===== config.mk =====
export PLATFORM = ihp-sg13g2
export DESIGN_NAME = bubble_flash_page_reader
export DESIGN_NICKNAME = d
export VERILOG_FILES = /design/src/rtl/bubble_flash_page_reader.sv
export SDC_FILE = /design/constraint.sdc
export NUM_CORES = 1
export LEC_CHECK = 0
export BUFFER_PORTS_ARGS = -buffer_cell sg13g2_buf_2
export CORE_ASPECT_RATIO = 0.9
export CORE_UTILIZATION = 40
export DETAILED_ROUTE_END_ITERATION = 7
export HOLD_SLACK_MARGIN = 0.02
export PLACE_DENSITY = 0.66
export SYNTH_ARGS = -nofsm -noshare
export SYNTH_HDL_FRONTEND = slang
export SYNTH_SLANG_ARGS = --single-unit

===== constraint.sdc =====
create_clock -name MCLK -period 1.54 [get_ports MCLK]
set_clock_uncertainty 0.1 [all_clocks]
set_input_delay 0.308 -clock MCLK [delete_from_list [all_inputs] [get_ports MCLK]]
set_output_delay 0.308 -clock MCLK [all_outputs]
set_load 0.02 [all_outputs]

===== src/rtl/bubble_flash_page_reader.sv =====
// bubble_flash_page_reader: fetches one bubble page from a W25Q32 over SPI
// mode 0 and streams the bytes into the emulator page buffer.
// Optional feature macro: BUBBLE_FLASH_FASTREAD_EN selects Fast Read (0x0B)
// with 8 dummy clocks; without it, Read Data (0x03) with no dummy phase.
module bubble_flash_page_reader #(
  parameter int SPI_DIV    = 2,
  parameter int PAGE_BYTES = 64,
  parameter int DESEL_CYC  = 4,
  localparam int AW        = $clog2(PAGE_BYTES)
) (
  input  logic          MCLK,
  input  logic          RST,
  input  logic          REQ,
  input  logic [2:0]    IMGNUM,
  input  logic [12:0]   PAGE,
  output logic          BUSY,
  output logic          DONE,
  output logic          WR_EN,
  output logic [AW-1:0] WR_ADDR,
  output logic [7:0]    WR_DATA,
  output logic          nROMCS,
  output logic          ROMCLK,
  output logic          ROMMOSI,
  input  logic          ROMMISO
);

`ifdef BUBBLE_FLASH_FASTREAD_EN
  localparam logic [7:0] RD_CMD     = 8'h0B;
  localparam int         DUMMY_BITS = 8;
`else
  localparam logic [7:0] RD_CMD     = 8'h03;
  localparam int         DUMMY_BITS = 0;
`endif

  // Bit positions on the wire: command 0..7, address 8..31, dummy, then data.
  // DATA_START is a multiple of 8, so bit_cnt[2:0] is the bit-in-byte index.
  localparam int DATA_START = 32 + DUMMY_BITS;
  localparam int N_BITS     = DATA_START + 8 * PAGE_BYTES;
  localparam int BW         = $clog2(N_BITS);
  localparam int DW         = (SPI_DIV > 1) ? $clog2(SPI_DIV) : 1;
  localparam int DCW        = (DESEL_CYC > 1) ? $clog2(DESEL_CYC) : 1;

  typedef enum logic [2:0] {
    S_IDLE, S_CMD, S_ADDR, S_DUMMY, S_DATA, S_DESEL
  } state_t;

  state_t          state, state_nxt;
  logic [DW-1:0]   div_cnt;
  logic [BW-1:0]   bit_cnt;
  logic [DCW-1:0]  desel_cnt;
  logic [30:0]     tx_sr;     // remaining command/address bits after bit 7
  logic [6:0]      rx_sr;     // first seven bits of the byte in flight
  logic [23:0]     flash_addr;
  logic            accept, spi_active, tick, rise, fall;

  assign accept     = (state == S_IDLE) && REQ;
  assign spi_active = (state == S_CMD) || (state == S_ADDR) ||
                      (state == S_DUMMY) || (state == S_DATA);
  assign tick       = (div_cnt == DW'(SPI_DIV - 1));
  assign rise       = spi_active && tick && !ROMCLK;
  assign fall       = spi_active && tick && ROMCLK;
  assign flash_addr = 24'({IMGNUM, PAGE}) << AW;

  // State register
  always_ff @(posedge MCLK or posedge RST) begin
    if (RST) state <= S_IDLE;
    else     state <= state_nxt;
  end

  // Next-state: phase changes happen on the falling ROMCLK that ends a phase
  always_comb begin
    state_nxt = state;
    case (state)
      S_IDLE:  if (REQ) state_nxt = S_CMD;
      S_CMD:   if (fall && bit_cnt == BW'(7)) state_nxt = S_ADDR;
      S_ADDR:  if (fall && bit_cnt == BW'(31))
                 state_nxt = (DUMMY_BITS > 0) ? S_DUMMY : S_DATA;
      S_DUMMY: if (fall && bit_cnt == BW'(DATA_START - 1)) state_nxt = S_DATA;
      S_DATA:  if (fall && bit_cnt == BW'(N_BITS - 1)) state_nxt = S_DESEL;
      S_DESEL: if (desel_cnt == DCW'(DESEL_CYC - 1)) state_nxt = S_IDLE;
      default: state_nxt = S_IDLE;
    endcase
  end

  // Registered outputs, SPI clock divider and bit/deselect counters
  always_ff @(posedge MCLK or posedge RST) begin
    if (RST) begin
      BUSY      <= 1'b0;
      DONE      <= 1'b0;
      WR_EN     <= 1'b0;
      WR_ADDR   <= '0;
      WR_DATA   <= 8'h00;
      nROMCS    <= 1'b1;
      ROMCLK    <= 1'b0;
      ROMMOSI   <= 1'b0;
      div_cnt   <= '0;
      bit_cnt   <= '0;
      desel_cnt <= '0;
    end else begin
      BUSY   <= (state_nxt != S_IDLE);
      DONE   <= (state == S_DESEL) && (state_nxt == S_IDLE);
      nROMCS <= !((state_nxt == S_CMD) || (state_nxt == S_ADDR) ||
                  (state_nxt == S_DUMMY) || (state_nxt == S_DATA));
      WR_EN  <= 1'b0;
      if (WR_EN && WR_ADDR != AW'(PAGE_BYTES - 1)) WR_ADDR <= WR_ADDR + AW'(1);
      if (state == S_DESEL) desel_cnt <= desel_cnt + DCW'(1);
      else                  desel_cnt <= '0;
      if (accept) begin
        div_cnt <= '0;
        bit_cnt <= '0;
        ROMCLK  <= 1'b0;
        ROMMOSI <= RD_CMD[7];
        WR_ADDR <= '0;
      end else if (spi_active) begin
        if (tick) begin
          div_cnt <= '0;
          ROMCLK  <= !ROMCLK;
        end else begin
          div_cnt <= div_cnt + DW'(1);
        end
        if (rise && state == S_DATA && bit_cnt[2:0] == 3'd7) begin
          WR_EN   <= 1'b1;
          WR_DATA <= {rx_sr, ROMMISO};
        end
        if (fall) begin
          bit_cnt <= bit_cnt + BW'(1);
          // tx_sr drains to zero after the address, so dummy/data send 0
          ROMMOSI <= tx_sr[30];
        end
      end
    end
  end

  // Serial shift registers (pure datapath, no reset needed)
  always_ff @(posedge MCLK) begin
    if (accept)    tx_sr <= {RD_CMD[6:0], flash_addr};
    else if (fall) tx_sr <= {tx_sr[29:0], 1'b0};
    if (rise)      rx_sr <= {rx_sr[5:0], ROMMISO};
  end

endmodule

Word level (Yosys, flattened, before mapping)
Cells that the tools add are included.
{"block": "totals", "register_bits": 68, "inputBits": 20, "output_inout_bits": 20, "word_cells": 91}
{"block": "classes", "add_sub_neg": 4, "eq_ne": 15, "mux": 26, "bitwise": 1, "reduce_logical": 30}
{"cell": "22-bit two-way mux", "count": 2}
{"cell": "10-bit two-way mux", "count": 3}
{"cell": "3-bit two-way mux", "count": 5}
{"cell": "3-bit one-hot mux with 5 select lines", "count": 1}
{"cell": "3-bit by 2-bit equality test with 1-bit output, second input constant", "count": 4}
{"cell": "3-bit equality test, second input constant", "count": 4}
{"cell": "1-bit two-way mux", "count": 12}
{"cell": "6-bit two-way mux", "count": 2}
{"cell": "1-bit logical AND", "count": 11}
{"cell": "10-bit by 1-bit adder with 10-bit output, second input constant", "count": 1}
{"cell": "10-bit equality test, second input constant", "count": 1}
{"cell": "10-bit by 3-bit equality test with 1-bit output, second input constant", "count": 1}
{"cell": "10-bit by 5-bit equality test with 1-bit output, second input constant", "count": 1}
{"cell": "2-bit nonzero test", "count": 4}
{"cell": "6-bit by 1-bit adder with 6-bit output, second input constant", "count": 1}
{"cell": "3-bit by 1-bit equality test with 1-bit output, second input constant", "count": 2}
{"cell": "3-bit zero test", "count": 2}
{"cell": "1-bit logical OR", "count": 6}
{"cell": "6-bit != test, second input constant", "count": 1}
{"cell": "2-bit AND reduction", "count": 2}
{"cell": "3-bit AND reduction", "count": 1}
{"cell": "3-bit nonzero test", "count": 1}
{"cell": "2-bit by 1-bit adder with 2-bit output, second input constant", "count": 1}
{"cell": "2-bit equality test, second input constant", "count": 1}
{"cell": "other kinds (5)", "count": 6}

Logic depth before layout (Yosys ltp)
Gate-level depths: netlist of run 1.
{"block": "depth", "word_depth": 14, "depth_mapped": 9, "ltp_nobuf": 5}

Worst setup path after synthesis of run 1
Ideal clock, no wire load.
{"block": "synth_path", "kind": "register to register", "startpoint": "register state[0]", "endpoint": "register bit_cnt[7]", "setup_ps": 122, "t_arrival_ps": 1091, "slack_ps": 227, "stages_incl_launch_ff": 9, "n_path_buf": 3, "period_less_slack_ps": 1313, "path_cell_list": "dfrbpq_1 -> buf_8 -> o21ai_1 -> and4_1 -> buf_8 -> buf_16 -> nand4_1 -> xor2_1 -> nor2_1"}
{"block": "synth_via", "elab_chain_cells": 8, "word_cells_on_any_way": 15, "classes_between": "4 x eq/ne; 1 x mux; 10 x reduce/logical"}
{"item": "from (decl)", "line_no": "47", "text": "state_t state, state_nxt;"}
{"item": "from (signal assigned)", "line_no": "67", "text": "else state <= state_nxt;"}
{"item": "3-bit by 1-bit equality test with 1-bit output or 3-bit by 2-bit equality test with 1-bit output (tied branches)", "line_no": "57", "text": "assign spi_active = (state == S_CMD) || (state == S_ADDR) ||"}
{"item": "1-bit logical OR (2 in a row)", "line_no": "57"}
{"item": "1-bit logical OR", "line_no": "58", "text": "(state == S_DUMMY) || (state == S_DATA);"}
{"item": "1-bit logical AND (2 in a row)", "line_no": "61", "text": "assign fall = spi_active && tick && ROMCLK;"}
{"item": "2-bit nonzero test (no source line)"}
{"item": "2-bit AND reduction (no source line)"}
{"item": "to (signal assigned)", "line_no": "126", "text": "bit_cnt <= bit_cnt + BW'(1);"}
{"item": "to (decl)", "line_no": "49", "text": "logic [BW-1:0] bit_cnt;"}
Several ways; a longest one is shown, not always the timed one.
A chain may end at the register's enable or synchronous reset.

Worst setup path in the final report of run 1
{"block": "layout_path", "startpoint": "register state[1]", "endpoint": "register BUSY"}
{"block": "layout_via", "elab_chain_cells": 10, "word_cells_on_any_way": 22, "classes_between": "5 x eq/ne; 6 x mux; 11 x reduce/logical"}
{"item": "3-bit by 1-bit equality test with 1-bit output or 3-bit by 2-bit equality test with 1-bit output (tied branches)", "line_no": "57, 73"}
{"item": "1-bit logical OR (2 in a row)", "line_no": "57"}
{"item": "1-bit logical OR", "line_no": "58"}
{"item": "1-bit logical AND (2 in a row)", "line_no": "61"}
{"item": "1-bit logical AND (on tied branches)"}
{"item": "3-bit two-way mux (on tied branches)"}
{"item": "3-bit one-hot mux with 5 select lines (*)", "line_no": "73", "text": "case (state)"}
{"item": "3-bit nonzero test (*)", "line_no": "100", "text": "BUSY <= (state_nxt != S_IDLE);"}
{"item": "to (signal assigned)", "line_no": "100"}
{"item": "to (decl)", "line_no": "16", "text": "output logic BUSY,"}
Mark *: on every way between the ends. The rest lies on a longest branch, timed or not.

==> metrics.md, run 1 <==
| Metric | Value |
|---|---|
| Final setup vio count | 0 |
| Max-Cap Viols | 0 |
| WL final | 8800 µm |
| DR vias | 2,179 |
| Metal4 usage | 0 |
| Total GRT Usage | 0.0540 |
| Number of diodes | 0 |
| # rows | 29 |
| Clk buf depth | 2 |
| Placement Setup Slack | 0.0779 ns |
| Fin nets | 404 |
| Leakage power | 476 nW |
| Final slew viol count | 0 |
| WL per Instance | 22.3 µm |
| Drt initial violations | 73 |
| Tmin final | 1.40 ns |
| Width of the die | 162 µm |
| Synth top area cells | dfrbpq_1, mux2_1, nand2_1, nor2_1, nand3_1 |
| First-pass GRT wire length | 14,700 µm |
| Final hold violation count | 0 |
| Placed cell count | 365 |
| Crit path capture type | flop |
| Max-fanout violation count | 1 |
| Total global routing overflow | 0 |
| Post-route ant nets | 0 |
| # DRC | 0 |
| Slew margin rel. | 0.830 |
| CTS Sinks | 68 |
| Number of CTS-inserted buffers | 17 |
| DR vias/cell | 5.53 |
| Setup TNS | 0 ns |
| CTS tree | done |
| YS warnings | 1 |
| Cell count after synthesis | 283 |
| Synth cell types | 30 |
| Syn Area/Cell | 20.4 µm² |
| Number of tapcells | 0 |
| Global route hottest layer | Metal2 |
| Register area share after synthesis | 0.578 |
| Starting Density | 0.416 |
| CP Class | flop to flop |
| Synth area leader | dfrbpq_1 |
| Critical Path Fanout Max | 8 |
| Cell area after synthesis | 5760 µm² |
| # IOs | 40 |
| Period utilization | 0.910 |
| Worst Slack Setup Final | 0.138 ns |
| Number of fill cells | 777 |
| Cell Count, Final, Fillers Out | 394 |
| Pre-Repair DR Iteration Count | 4 |
| Metal3 GRT Util | 0.0872 |
| Metal2 Use GR | 0.135 |
| Synth-to-layout area growth | 19.2% |
| Hold WC Path Type | primary input to flop |
| Post-CTS setup buffers | 0 |
| CP Launch Type | flop |
| Violated checks | max-fanout violations |
| Root Buffer | buf_4 |
| Initial antenna violation count | 0 |
| Share of layout cells above drive strength 1 | 0.175 |
| Max rail drop VDD | 9130 µV |
| DP HPWL | 6600 µm |
| Largest net degree at the start of global routing | 17 |
| Status | complete, but fails checks |
| Chip Height | 149 µm |
| Worst-Margin Slew | 0.425 ns |
| Top cell type's share of synthesized area | 0.578 |
| Data arrival, critical path | 1.51 ns |
| RSZ-0062 raised after global routing | false |
| Die area | 24,000 µm² |
| Critical Path RT | 1.64 ns |
| Yosys reg bits | 68 |
| H-tree levels | 4 |
| Clock latency on the worst-skew pair | 0.33 ns |
| Core region area | 13,800 µm² |
| GP Congestion | 0.451 |
| Achievable frequency | 713 MHz |
| Vias in the first global route | 2,402 |
| Clk pin slew, worst setup/hold paths | 0.03 ns |
| Buffers added on ports | 39 |
| Reg-to-reg slack, setup | 0.14 ns |
| Worst hold slack | 0.0545 ns |
| Power Density | 748 nW/µm² |
-- per-stage QoR --
stage	total power, mW	utilization	area (µm²)
floorplan	3.68	-	5990
global placement	3.83	0.463	6410
global route	5.40	0.496	6870
CTS	5.19	0.496	6870
finish	5.14	0.496	6870
detailed placement	3.86	0.463	6410
-- flip-flops by register name, indices dropped and copies added (netlist names) --
| name | flops |
|---|---|
| BUSY | 1 |
| DONE | 1 |
| ROMCLK | 1 |
| ROMMOSI | 1 |
| WR_ADDR | 6 |
| WR_DATA | 8 |
| WR_EN | 1 |
| bit_cnt | 10 |
| desel_cnt | 2 |
| div_cnt | 1 |
| nROMCS | 1 |
| rx_sr | 7 |
| state | 3 |
| tx_sr | 25 |
-- report_power, final --
group          internal (mW)  switching, mW
Combinational          0.369          0.284
Clock                  0.805          0.503
Sequential              2.98          0.204
Total                   4.15          0.990
-- what timing repair did --
action                     CTS  global route
setup endpoints to repair    0            12
hold buffers                 0             0
resized for setup            0             2
-- layout by cell type (no fill, tap or decap), types with 2 or more instances in the layout --
cell type	count
nand2b_1	3
nor2b_1	3
buf_8	20
mux2_1	45
tiehi	32
xnor2_1	8
nor2_1	23
buf_2	46
nand2_1	31
and4_1	3
buf_1	17
nor3_1	5
o21ai_1	12
nand4_1	3
nand3_1	17
inv_1	22
and3_1	3
xor2_1	5
dfrbpq_1	68
a21oi_1	14
nor4_1	2
and2_1	4
-- layout make-up --
class / instances / area, µm² / share of cell area
sequential: 68 / 3330 / 0.485
clock inverter: 12 / 65.3 / 0.00951
timing repair buffer: 67 / 635 / 0.0924
multi-input combinational: 188 / 2160 / 0.314
inverter: 10 / 54.4 / 0.00792
clock buffer: 17 / 392 / 0.0571
tie: 32 / 232 / 0.0338
-- worst max-delay path, stage by stage, from the launching register on --
cell	delay [ns]
dfrbpq_1	0.24
o21ai_1	0.15
buf_1	0.14
and3_1	0.20
nand3_1	0.15
a221oi_1	0.22
nand2_1	0.09
-- synthesized netlist by cell type --
cell and n:
dfrbpq_1 68, mux2_1 45, nand2_1 31, nor2_1 23, nand3_1 17, a21oi_1 14, o21ai_1 12, inv_1 10
buf_1 8, xnor2_1 8, nor3_1 5, xor2_1 5, and2_1 4, buf_2 4, and3_1 3, and4_1 3
buf_8 3, nand2b_1 3, nand4_1 3, nor2b_1 3, nor4_1 2, a21o_1 1, a221oi_1 1, buf_16 1
nand3b_1 1, nor4_2 1, or2_1 1, or3_1 1, or4_1 1, tiehi 1
-- per-layer routing --
layer | vias up | wire, µm
Metal5 | - | 0
Metal4 | 0 | 63
Metal3 | 11 | 3820
Metal2 | 968 | 4910
Metal1 | 1200 | -
-- final timing paths --
path	from	end	cells after the start
worst max-delay path	state[1]	BUSY	6
worst max register to register	state[1]	BUSY	6
min in group asynchronous	RST	bit_cnt[4]	2
max in group asynchronous	RST	WR_EN	3
worst min register to register	tx_sr[28]	tx_sr[29]	2
worst min-delay path	PAGE[0]	tx_sr[6]	3
-- cells by family after synthesis --
kind of cell / share of synthesized area
other cells: 0.00126
mux: 0.142
buf+inv: 0.0460
simple gates: 0.154
flops: 0.578
xor+xnor: 0.0328
compound gates: 0.0457
Power figures use the tool's default switching activity.
==> run 2: changes to the inputs <==
- ABC_AREA: not set -> 1
==> run 2 against run 1 <==
- the flow still finishes with violations (max-fanout violations)
- global-route usage hardly changed
- clock power hardly changed
- setup slack worse by 0.012 ns
- sequential power is 27% lower
- register-to-register slack hardly changed
- wire length is 0.98% lower
- final area is 2.3% lower
- critical path depth is 2 higher
- power is 29% lower
- cell count is 15% higher
- non-clock buffer count is 2 higher
- highest routed layer is now Metal5
==> metrics.md, run 2 <==
| Metric | Value |
|---|---|
| Drt initial violations | 112 (+53%) |
| Synth area leader | dfrbpq_1 |
| Fin nets | 462 (+14%) |
| Power Density | 546 nW/µm² (-27%) |
| Clk pin slew, worst setup/hold paths | 0.03 ns (about the same) |
| Power, Total | 3.66 mW (-29%) |
| Max-Cap Viols | 0 (unchanged) |
| Cell Chain, Critical Path | nor2_1 -> xnor2_1 -> nor2_1 -> nand2_1 -> buf_1 -> nor2_1 -> nor2_1 -> nor3_1 |
| Commonest non-fill, non-tap cell in the layout | dfrbpq_1 |
| Syn Area/Cell | 16.3 µm² (-20%) |
| Yosys reg bits | 68 (unchanged) |
| Starting Density | 0.421 (+0.00489) |
| CTS tree | done |
| Violated checks | max-fanout violations |
| # rows | 28 (-3.4%) |
| WL Metal2 | 4940 µm (+0.65%) |
| Final slew viol count | 0 (unchanged) |
| Most frequent cell after synthesis | dfrbpq_1 |
| Register area share after synthesis | 0.608 (+0.0299) |
| Root Buffer | buf_4 |
| Max reg flops | 25 (unchanged) |
| Wire length on Metal4 | 204 µm (+220%) |
| DR vias/cell | 5.34 (-3.4%) |
| DP HPWL | 6480 µm (-1.9%) |
| WL per Instance | 19.3 µm (-14%) |
| Synth-to-layout area growth | 22.5% |
| Biggest regs | tx_sr: 25 flops, bit_cnt: 10 flops, WR_DATA: 8 flops |
| H-tree levels | 4 (unchanged) |
| Sw power | 0.536 mW (-46%) |
| Total global routing overflow | 0 (unchanged) |
| Cell area after synthesis | 5480 µm² (-4.9%) |
| RSZ-0062 raised after global routing | true |
| Tmin final | 1.41 ns (+0.0116 ns) |
| Worst-Margin Slew | 0.218 ns (-0.207 ns) |
| First-pass GRT wire length | 14,100 µm (-4.3%) |
| Chip Height | 146 µm (-1.9%) |
| Register bank with the most flops | tx_sr |
| Number of diodes | 0 (unchanged) |
| Vias in the first global route | 2,437 (+1.5%) |
| Worst hold slack | 0.0560 ns (+0.00156 ns) |
| Most frequent cells in the layout | dfrbpq_1, inv_1, nor2_1 |
| Final instance area | 6710 µm² (-2.3%) |
| DR vias | 2,415 (+11%) |
| Total GRT Usage | 0.0538 (-0.000220) |
| Clock power share | 0.357 (+0.103) |
| Most frequent CP cell | nor2_1 |
| Post-route ant nets | 0 (unchanged) |
| Critical Path Fanout Max | 8 (unchanged) |
| CP Launch Type | flop |
| Max rail drop VDD | 5130 µV (-44%) |
| Core region area | 13,000 µm² (-6.0%) |
| Post-synth top cells | dfrbpq_1, inv_1, nor2_1 |
| CP Class | flop to flop |
| Cell count after synthesis | 336 (+19%) |
| Clock latency on the worst-skew pair | 0.33 ns (about the same) |
| Hold WC Path Type | primary input to flop |
| DR WL Metal3 | 3530 µm (-7.5%) |
| Synth cell types | 23 (-23%) |
| Max stage delay on crit path | 0.20 ns (-0.04 ns) |
| Slew margin rel. | 0.913 (+0.0827) |
| YS warnings | 1 (unchanged) |
| Final setup vio count | 0 (unchanged) |
| Synth top area cells | dfrbpq_1, nor2_1, o21ai_1, inv_1, a21oi_1 |
| CP max-delay cell | buf_1 |
| CTS Sinks | 68 (unchanged) |
| Number of CTS-inserted buffers | 17 (unchanged) |
| Seq pwr share | 0.630 (+0.011) |
| Data arrival, critical path | 1.52 ns (about the same) |
| Crit path capture type | flop |
| GP Congestion | 0.436 (-3.4%) |
| Achievable frequency | 708 MHz (-0.82%) |
| Leakage power | 425 nW (-11%) |
| Placed cell count | 421 (+15%) |
| WL final | 8710 µm (-0.98%) |
| Final hold violation count | 0 (unchanged) |
| Sw Ratio | 0.146 (-0.0463) |
| Pre-Repair DR Iteration Count | 4 (unchanged) |
| Status | complete, but fails checks |
| Clk buf depth | 2 (unchanged) |
| Buffers added on ports | 39 (unchanged) |
| Width of the die | 158 µm (-2.0%) |
| Primary FF master, synth | dfrbpq_1 |
| Number of tapcells | 0 (unchanged) |
| # IOs | 40 (unchanged) |
| Top cell type's share of synthesized area | 0.608 (+0.0299) |
| Critical Path RT | 1.64 ns (about the same) |
| Die area | 23,100 µm² (-3.8%) |
| Combinational group share of total power | 0.013 (-0.114) |
| Hold-fix buffers, CTS | 0 (unchanged) |
| Area after DPL | 6200 µm² (-3.2%) |
| Cell Count, Final, Fillers Out | 452 (+15%) |
| Initial antenna violation count | 0 (unchanged) |
| Largest net degree at the start of global routing | 17 (unchanged) |
| Share of layout cells above drive strength 1 | 0.159 (-0.0158) |
| Period utilization | 0.918 (+0.00756) |
| Internal | 3.13 mW (-25%) |
| Max-fanout violation count | 1 (unchanged) |
| # DRC | 0 (unchanged) |
## run 2: changes by cell type in the layout (fill, tap and decap cells not counted), moves of 10 or more
cell | previous run | this run
nor2_1 | 23 | 48
o21ai_1 | 12 | 37
nand3_1 | 17 | 7
a21oi_1 | 14 | 24
inv_1 | 22 | 67
a22oi_1 | 0 | 14
nor3_1 | 5 | 19
mux2_1 | 45 | 2
## run 2: area by class of cell
cell class                      instances  area [µm²]
Inverter                               56         307
Clock buffer                           17         392
Clock inverter                         12        65.3
Timing Repair Buffer                   69         622
Sequential cell                        68        3330
Fill cell                             757        6300
Multi-Input combinational cell        198        1760
Tie cell                               32         232
## run 2: path summary, 6_finish.rpt
| check | startpoint | depth (start not counted) | to | slack [ns] |
|---|---|---|---|---|
| worst max-delay path | state[1] | 8 | bit_cnt[4] | 0.13 |
| worst min-delay path | ROMMISO | 3 | rx_sr[0] | 0.06 |
| worst max register to register | state[1] | 8 | bit_cnt[4] | 0.13 |
| worst min register to register | desel_cnt[0] | 1 | desel_cnt[0] | 0.15 |
| max in group asynchronous | RST | 4 | ROMMOSI | 0.74 |
| min in group asynchronous | RST | 2 | WR_DATA[4] | 0.23 |
## run 2: kinds of logic (layout without fill, tap and decap cells)
kind of cell | count (synthesis) | after routing | share of synthesized area
mux | 2 | 2 | 0.00663
other cells | 1 | 32 | 0.00133
xor+xnor | 1 | 1 | 0.00265
flops | 68 | 68 | 0.608
compound gates | 76 | 76 | 0.130
buf+inv | 69 | 154 | 0.0735
simple gates | 119 | 119 | 0.177
## run 2: metrics by stage
step | util | TNS [ns] | setup slack (ns)
after CTS | 0.512 | 0 | 0.0694
after floorplan | - | 0 | 0.233
final | 0.516 | 0 | 0.127
after global placement | 0.477 | 0 | 0.147
after global routing | 0.516 | -0.0172 | -0.0129
after detailed placement | 0.477 | 0 | 0.0808
## run 2: critical path, delay by kind of cell (launching register included)
kind,cells,cell delay [ns]
xor gates and xnor gates,1,0.13
buffers and inverters,1,0.20
DFF,1,0.19
and+or+nand+nor,6,0.67
## run 2: layer usage
layer,up-vias,track usage,share of wire
Metal4,2,0,0.023
Metal5,-,0,0.0033
Metal1,1338,-,-
Metal3,42,0.0859,0.41
Metal2,1033,0.134,0.57
## run 2: timing repair
action / 4_1_cts / 5_1_grt
setup buffers: 0 / 2
endpoints found under the setup margin: 0 / 9
resized for setup: 0 / 6
## run 2: power groups by stage
stage	sequential, mW	combinational [mW]	clock, mW
2_1_floorplan	2.33	0.0218	0
3_3_place_gp	2.33	0.0465	0
3_5_place_dp	2.33	0.0468	0
4_1_cts	2.30	0.0471	1.34
5_1_grt	2.30	0.0540	1.42
6_report	2.31	0.0477	1.31
